<file path="config.mk">
export PLATFORM = ihp-sg13g2
export DESIGN_NAME = mc_processor
export DESIGN_NICKNAME = d
export VERILOG_FILES = /design/src/rtl/mc_processor_pkg.sv /design/src/rtl/mc_regfile.sv /design/src/rtl/mc_processor.sv
export SDC_FILE = /design/constraint.sdc
export NUM_CORES = 2
export LEC_CHECK = 0
export BUFFER_PORTS_ARGS = -buffer_cell sg13g2_buf_2
export CAP_MARGIN = 15
export CORE_ASPECT_RATIO = 0.8
export CORE_MARGIN = 24
export CORE_UTILIZATION = 30
export DETAILED_ROUTE_END_ITERATION = 10
export PLACE_DENSITY_LB_ADDON = 0.25
export SLEW_MARGIN = 5
export SYNTH_ARGS = -nofsm -noshare
export SYNTH_HDL_FRONTEND = slang
export SYNTH_SLANG_ARGS = --single-unit
</file>
<file path="constraint.sdc">
create_clock -name clk -period 4.39 [get_ports clk]
set_clock_uncertainty 0.15 [all_clocks]
set_input_delay 0.878 -clock clk [delete_from_list [all_inputs] [get_ports clk]]
set_output_delay 0.878 -clock clk [all_outputs]
set_load 0.01 [all_outputs]
</file>
<file path="src/rtl/mc_processor_pkg.sv">
// Shared definitions for the multi-cycle processor: opcodes, FSM encoding,
// ALU control codes and instruction field positions.
package mc_processor_pkg;

    localparam logic [3:0] OP_ADD  = 4'h0;
    localparam logic [3:0] OP_SUB  = 4'h1;
    localparam logic [3:0] OP_AND  = 4'h2;
    localparam logic [3:0] OP_ORR  = 4'h3;
    localparam logic [3:0] OP_LSL  = 4'h4;
    localparam logic [3:0] OP_CMP  = 4'h5;
    localparam logic [3:0] OP_LDR  = 4'h6;
    localparam logic [3:0] OP_STR  = 4'h7;
    localparam logic [3:0] OP_BEQ  = 4'h8;
    localparam logic [3:0] OP_ADDI = 4'h9;
    localparam logic [3:0] OP_HALT = 4'hF;

    typedef enum logic [2:0] {
        ST_IDLE   = 3'd0,
        ST_FETCH  = 3'd1,
        ST_DECODE = 3'd2,
        ST_EXEC   = 3'd3,
        ST_MEM    = 3'd4,
        ST_WB     = 3'd5,
        ST_HALT   = 3'd6
    } state_e;

    localparam logic [2:0] ALU_ADD = 3'd0;
    localparam logic [2:0] ALU_SUB = 3'd1;
    localparam logic [2:0] ALU_AND = 3'd2;
    localparam logic [2:0] ALU_ORR = 3'd3;
    localparam logic [2:0] ALU_LSL = 3'd4;

    localparam int OP_MSB  = 31;
    localparam int OP_LSB  = 28;
    localparam int RD_MSB  = 27;
    localparam int RD_LSB  = 24;
    localparam int RN_MSB  = 23;
    localparam int RN_LSB  = 20;
    localparam int RM_MSB  = 19;
    localparam int RM_LSB  = 16;
    localparam int IMM_MSB = 15;
    localparam int IMM_LSB = 0;

    // Opcodes outside this set decode as NOP.
    function automatic logic op_known(input logic [3:0] op);
        return (op <= OP_ADDI) || (op == OP_HALT);
    endfunction

    function automatic logic [2:0] alu_op_of(input logic [3:0] op);
        case (op)
            OP_SUB, OP_CMP: return ALU_SUB;
            OP_AND:         return ALU_AND;
            OP_ORR:         return ALU_ORR;
            OP_LSL:         return ALU_LSL;
            default:        return ALU_ADD;
        endcase
    endfunction

endpackage

</file>
<file path="src/rtl/mc_regfile.sv">
// NREGS x DATA_W register file: two asynchronous read ports, one synchronous
// write port, asynchronous active-low clear.
module mc_regfile #(
    parameter int DATA_W = 32,
    parameter int NREGS  = 16,
    parameter int AW     = $clog2(NREGS)
) (
    input  logic              clk_i,
    input  logic              rst_ni,
    input  logic [AW-1:0]     ra1_i,
    input  logic [AW-1:0]     ra2_i,
    input  logic              we_i,
    input  logic [AW-1:0]     wa_i,
    input  logic [DATA_W-1:0] wd_i,
    output logic [DATA_W-1:0] rd1_o,
    output logic [DATA_W-1:0] rd2_o
);

    logic [DATA_W-1:0] regs_q [NREGS];

    always_ff @(posedge clk_i or negedge rst_ni) begin
        if (!rst_ni) begin
            for (int i = 0; i < NREGS; i++) regs_q[i] <= '0;
        end else if (we_i) begin
            regs_q[wa_i] <= wd_i;
        end
    end

    assign rd1_o = regs_q[ra1_i];
    assign rd2_o = regs_q[ra2_i];

endmodule

</file>
<file path="src/rtl/mc_processor.sv">
// Multi-cycle processor sharing one memory port for fetch and data access.
// Optional MC_PROCESSOR_PERF_EN adds cycle_cnt / instret performance counters.
module mc_processor
    import mc_processor_pkg::*;
#(
    parameter int DATA_W = 32,
    parameter int NREGS  = 16
) (
    input  logic              clk,
    input  logic              rst,
    output logic              mem_req,
    output logic              mem_we,
    output logic [31:0]       mem_addr,
    output logic [DATA_W-1:0] mem_wdata,
    input  logic [DATA_W-1:0] mem_rdata,
    input  logic              mem_ready,
    output logic [DATA_W-1:0] rd1,
    output logic [DATA_W-1:0] rd2,
    output logic [DATA_W-1:0] alu_result,
    output logic [DATA_W-1:0] result,
    output logic [2:0]        alu_op,
    output logic              CMPFlag,
    output logic [31:0]       PC,
    output logic [2:0]        state,
    output logic              halted
`ifdef MC_PROCESSOR_PERF_EN
    ,
    output logic [31:0]       cycle_cnt,
    output logic [31:0]       instret
`endif
);

    localparam int AW = $clog2(NREGS);

    state_e            state_q, state_d;
    logic [31:0]       pc_q, ir_q, addr_q;
    logic              cmp_q;
    logic [DATA_W-1:0] result_q, alu_b, imm_sx;
    logic [3:0]        op, rd_f, rn_f, rm_f, ra2_f;
    logic [15:0]       imm16;

    assign op     = ir_q[OP_MSB:OP_LSB];
    assign rd_f   = ir_q[RD_MSB:RD_LSB];
    assign rn_f   = ir_q[RN_MSB:RN_LSB];
    assign rm_f   = ir_q[RM_MSB:RM_LSB];
    assign imm16  = ir_q[IMM_MSB:IMM_LSB];
    assign imm_sx = {{(DATA_W-16){imm16[15]}}, imm16};
    // STR needs the store data (rd) on the second read port.
    assign ra2_f  = (op == OP_STR) ? rd_f : rm_f;

    mc_regfile #(.DATA_W(DATA_W), .NREGS(NREGS), .AW(AW)) u_regfile (
        .clk_i  (clk),
        .rst_ni (rst),
        .ra1_i  (rn_f[AW-1:0]),
        .ra2_i  (ra2_f[AW-1:0]),
        .we_i   (state_q == ST_WB),
        .wa_i   (rd_f[AW-1:0]),
        .wd_i   (result_q),
        .rd1_o  (rd1),
        .rd2_o  (rd2)
    );

    assign alu_op = alu_op_of(op);
    assign alu_b  = (op == OP_ADDI || op == OP_LDR || op == OP_STR) ? imm_sx : rd2;

    always_comb begin
        alu_result = '0;
        case (alu_op)
            ALU_ADD: alu_result = rd1 + alu_b;
            ALU_SUB: alu_result = rd1 - alu_b;
            ALU_AND: alu_result = rd1 & alu_b;
            ALU_ORR: alu_result = rd1 | alu_b;
            ALU_LSL: alu_result = rd1 << imm16[4:0];
            default: alu_result = '0;
        endcase
    end

    always_ff @(posedge clk or negedge rst) begin
        if (!rst) state_q <= ST_IDLE;
        else      state_q <= state_d;
    end

    always_comb begin
        state_d = state_q;
        case (state_q)
            ST_IDLE:   state_d = ST_FETCH;
            ST_FETCH:  if (mem_ready) state_d = ST_DECODE;
            ST_DECODE: begin
                if (op == OP_HALT)     state_d = ST_HALT;
                else if (!op_known(op)) state_d = ST_FETCH;
                else                   state_d = ST_EXEC;
            end
            ST_EXEC: begin
                case (op)
                    OP_CMP, OP_BEQ: state_d = ST_FETCH;
                    OP_LDR, OP_STR: state_d = ST_MEM;
                    default:        state_d = ST_WB;
                endcase
            end
            ST_MEM:    if (mem_ready) state_d = (op == OP_STR) ? ST_FETCH : ST_WB;
            ST_WB:     state_d = ST_FETCH;
            ST_HALT:   state_d = ST_HALT;
            default:   state_d = ST_IDLE;
        endcase
    end

    always_comb begin
        mem_req   = 1'b0;
        mem_we    = 1'b0;
        mem_addr  = '0;
        mem_wdata = '0;
        halted    = 1'b0;
        case (state_q)
            ST_FETCH: begin
                mem_req  = 1'b1;
                mem_addr = pc_q;
            end
            ST_MEM: begin
                mem_req  = 1'b1;
                mem_addr = addr_q;
                if (op == OP_STR) begin
                    mem_we    = 1'b1;
                    mem_wdata = rd2;
                end
            end
            ST_HALT: halted = 1'b1;
            default: ;
        endcase
    end

    always_ff @(posedge clk or negedge rst) begin
        if (!rst) begin
            pc_q     <= '0;
            ir_q     <= '0;
            addr_q   <= '0;
            cmp_q    <= 1'b0;
            result_q <= '0;
        end else begin
            case (state_q)
                ST_FETCH:  if (mem_ready) ir_q <= mem_rdata[31:0];
                ST_DECODE: pc_q <= pc_q + 32'd4;
                ST_EXEC: begin
                    case (op)
                        OP_CMP:         cmp_q <= (rd1 == rd2);
                        OP_BEQ:         if (cmp_q) pc_q <= pc_q + {{14{imm16[15]}}, imm16, 2'b00};
                        OP_LDR, OP_STR: addr_q <= alu_result[31:0];
                        default:        result_q <= alu_result;
                    endcase
                end
                ST_MEM:    if (mem_ready && op == OP_LDR) result_q <= mem_rdata;
                default: ;
            endcase
        end
    end

    assign result  = result_q;
    assign CMPFlag = cmp_q;
    assign PC      = pc_q;
    assign state   = state_q;

`ifdef MC_PROCESSOR_PERF_EN
    logic [31:0] cycle_q, instret_q;

    always_ff @(posedge clk or negedge rst) begin
        if (!rst) begin
            cycle_q   <= '0;
            instret_q <= '0;
        end else begin
            if (state_q != ST_IDLE && state_q != ST_HALT) cycle_q <= cycle_q + 32'd1;
            if (state_d == ST_FETCH && state_q != ST_FETCH && state_q != ST_IDLE)
                instret_q <= instret_q + 32'd1;
        end
    end

    assign cycle_cnt = cycle_q;
    assign instret   = instret_q;
`endif

endmodule
</file>
==> impl_metrics.tcl <==
set metrics [dict create \
    status "complete, but fails checks" \
    violations "max-fanout violations, negative setup slack" \
    cp_max_fo 8 \
    power.density_nw_per_um2 145 \
    place_congestion 0.570 \
    cap_violations 0 \
    synth-seq-cells 642 \
    synth_top_cell_by_area "dfrbpq_1" \
    numCtsBuffers 98 \
    hold_viol 0 \
    grt_pass1_vias 40100 \
    vias_per_cell 7.06 \
    ant_nets 0 \
    cpMaxStageDelayCell "a221oi_1" \
    reg2reg_depth 47 \
    metal4_length_um 11100 \
    peakVddDrop_uv 9010 \
    worst_slack_ns -1.17 \
    post-route-drc-count 0 \
    root_buffer "buf_16" \
    arrival_ns 4.53 \
    cts_buffer_depth 3 \
    wl_um 260000 \
    drv_fanout 1 \
    clock_latency_ns 0.37 \
    drive_gt1_share_pct 15.1 \
    fin_crit_sh_pct 127 \
    die_w_um 621 \
    slew_headroom_pct 31.6 \
    timing.hold.ws_ns 0.154 \
    drt_iter0_markers 2783 \
    grt-busiest-layer "Metal2" \
    boundaryPins 269 \
    drt-wirelength-per-cell_um 47.0 \
    use_metal2_pct 21.3 \
    min_path_cells 2 \
    synth_top_flop_cell "dfrbpq_1" \
    tap_cells 0 \
    wirelength_metal2_um 114000 \
    post_layout_nonfiller_instances 5527 \
    required_ns 3.36 \
    cts.sinks 642 \
    ys_top_cells_by_area "dfrbpq_1, mux2_1, mux4_1" \
    grt-ovfl-total 0 \
    placed_cells 5282 \
    vias 39000 \
    htree_levels 4 \
    fmax_mhz 180 \
    grt_max_degree 17 \
    use_metal4_pct 0.718 \
    yosysWarnings 1 \
    initial_core_util_pct 30.3 \
    leakage_nw 10900 \
    metal3_usage_pct 19.2 \
    dp_hpwl_um 210000 \
    drv_slew 0 \
    r2r-start "ir_q[28]" \
    cp-end-kind "primary output" \
    period_needed_ns 5.56 \
    crit_path_start_kind "flop" \
    seq_area_frac_synth_pct 39.9 \
    hp-start "addr_q[0]" \
    yosysUniqueCellTypes 39 \
    finish.utilization_pct 36.6 \
    rows 120 \
    cts.clk_slew.worst_paths_ns 0.03 \
    antenna_found_initial 3 \
    core_um2 260000 \
    critPathKind "reg2out" \
    total_power_mw 13.8 \
    die_y_um 506 \
    reg2reg_slack_ns -0.76 \
    hold_path_end "addr_q[0]" \
    portBuffers 266 \
    netlist.area_leader.share_pct 39.9 \
    grt_pass1_wl_um 359000 \
    nets 5545 \
    die_area_um2 314000 \
    holdBufCountCts 0 \
    worstMarginPinSlew_ns 1.71 \
    dp_slack_ns -0.831 \
    avgSynthCellArea_um2 18.6 \
    finalSetupViolations 40 \
    netlist_instances 4229 \
    cts_tree "built" \
    synth_common_cells "mux2_1, dfrbpq_1, buf_1" \
    netlist_area_um2 78700 \
    wl_metal3_um 133000 \
    synth_most_common_cell "mux2_1" \
    dr.pass1.iters 5 \
    syn2layout_area_growth_pct 20.9 \
    max_stage_delay_ns 0.27 \
    grtUsageTotal_pct 10.3 \
    hold_path_class "reg2reg" \
    worstReg2RegEnd "result[16]" \
    fillers 16200 \
    rsz0062_at_grt "yes" \
]
[cells by family after synthesis]
logic type	share of synthesized area [%]
muxes	28.2
buffers and inverters	7.70
DFF	39.9
and+or+nand+nor	12.8
xor gates and xnor gates	2.58
AOI/OAI and AO/OA	8.77
other	0.00922
[sequential cells by signal, summed over array words and instances (netlist names)]
register          cells
state                 3
addr_q               32
u_regfile.regs_q    512
ir_q                 32
CMPFlag               1
result               32
PC                   30
[worst max path at each step]
stage                     slack [ns]  startpoint             end
after global routing           -1.51    ir_q[28]  alu_result[31]
after global placement         -0.88    ir_q[28]  alu_result[31]
final                          -1.17    ir_q[28]  alu_result[20]
after floorplan                -0.08    ir_q[31]  alu_result[30]
after CTS                      -1.10    ir_q[28]  alu_result[31]
after detailed placement       -0.83    ir_q[28]  alu_result[31]
[report_power, final]
part	total, mW	switching, mW	internal (mW)
registers	7.89	0	7.89
logic	0.129	0.105	0.0230
clock network	5.76	1.98	3.77
total	13.8	2.09	11.7
[cell type report]
cell class              instances  area, µm²  area share [%]
clock buffers                 114       5170            5.43
flip-flops and latches        642      31500            33.1
repair buffers               1774      16200            17.1
diodes                          3       16.3          0.0172
multi-input cells            2866      41600            43.7
tie cells                       2       14.5          0.0153
inverters                     126        695           0.730
[placed cells by master (no fill, tap or decap), types with 134 or more instances in the layout]
| cell | count |
|---|---|
| nand2_1 | 304 |
| a21oi_1 | 144 |
| buf_1 | 1150 |
| nor2_1 | 152 |
| dfrbpq_1 | 640 |
| nand3_1 | 145 |
| o21ai_1 | 276 |
| mux4_1 | 262 |
| buf_2 | 455 |
| a22oi_1 | 134 |
| mux2_1 | 671 |
[what timing repair did]
item                                    in CTS  in global routing
gates resized for setup                    119                 89
endpoints found under the setup margin      47                 66
setup buffers                              149                 84
pin swaps                                  117                 96
[critical path: cells and delay by family (launching register included)]
kind                      cells  cell delay, ns
DFF                           1            0.20
xor gates and xnor gates      1            0.08
and+or+nand+nor               7            1.06
buffers and inverters        12            1.21
AOI/OAI and AO/OA            11            1.60
[metal layers]
metal	vias to the layer above	share of wire, %
Metal1	18600	-
Metal2	19000	44
Metal3	1325	51
Metal4	67	4.3
Metal5	-	0.68
[per-stage QoR]
step | TNS, ns | area, µm²
after floorplan | -0.273 | 78900
final | -22.39 | 95200
after global placement | -12.48 | 87700
after detailed placement | -12.77 | 87700
after global routing | -35.98 | 95100
after CTS | -22.29 | 94600
Power figures use the tool's default switching activity.
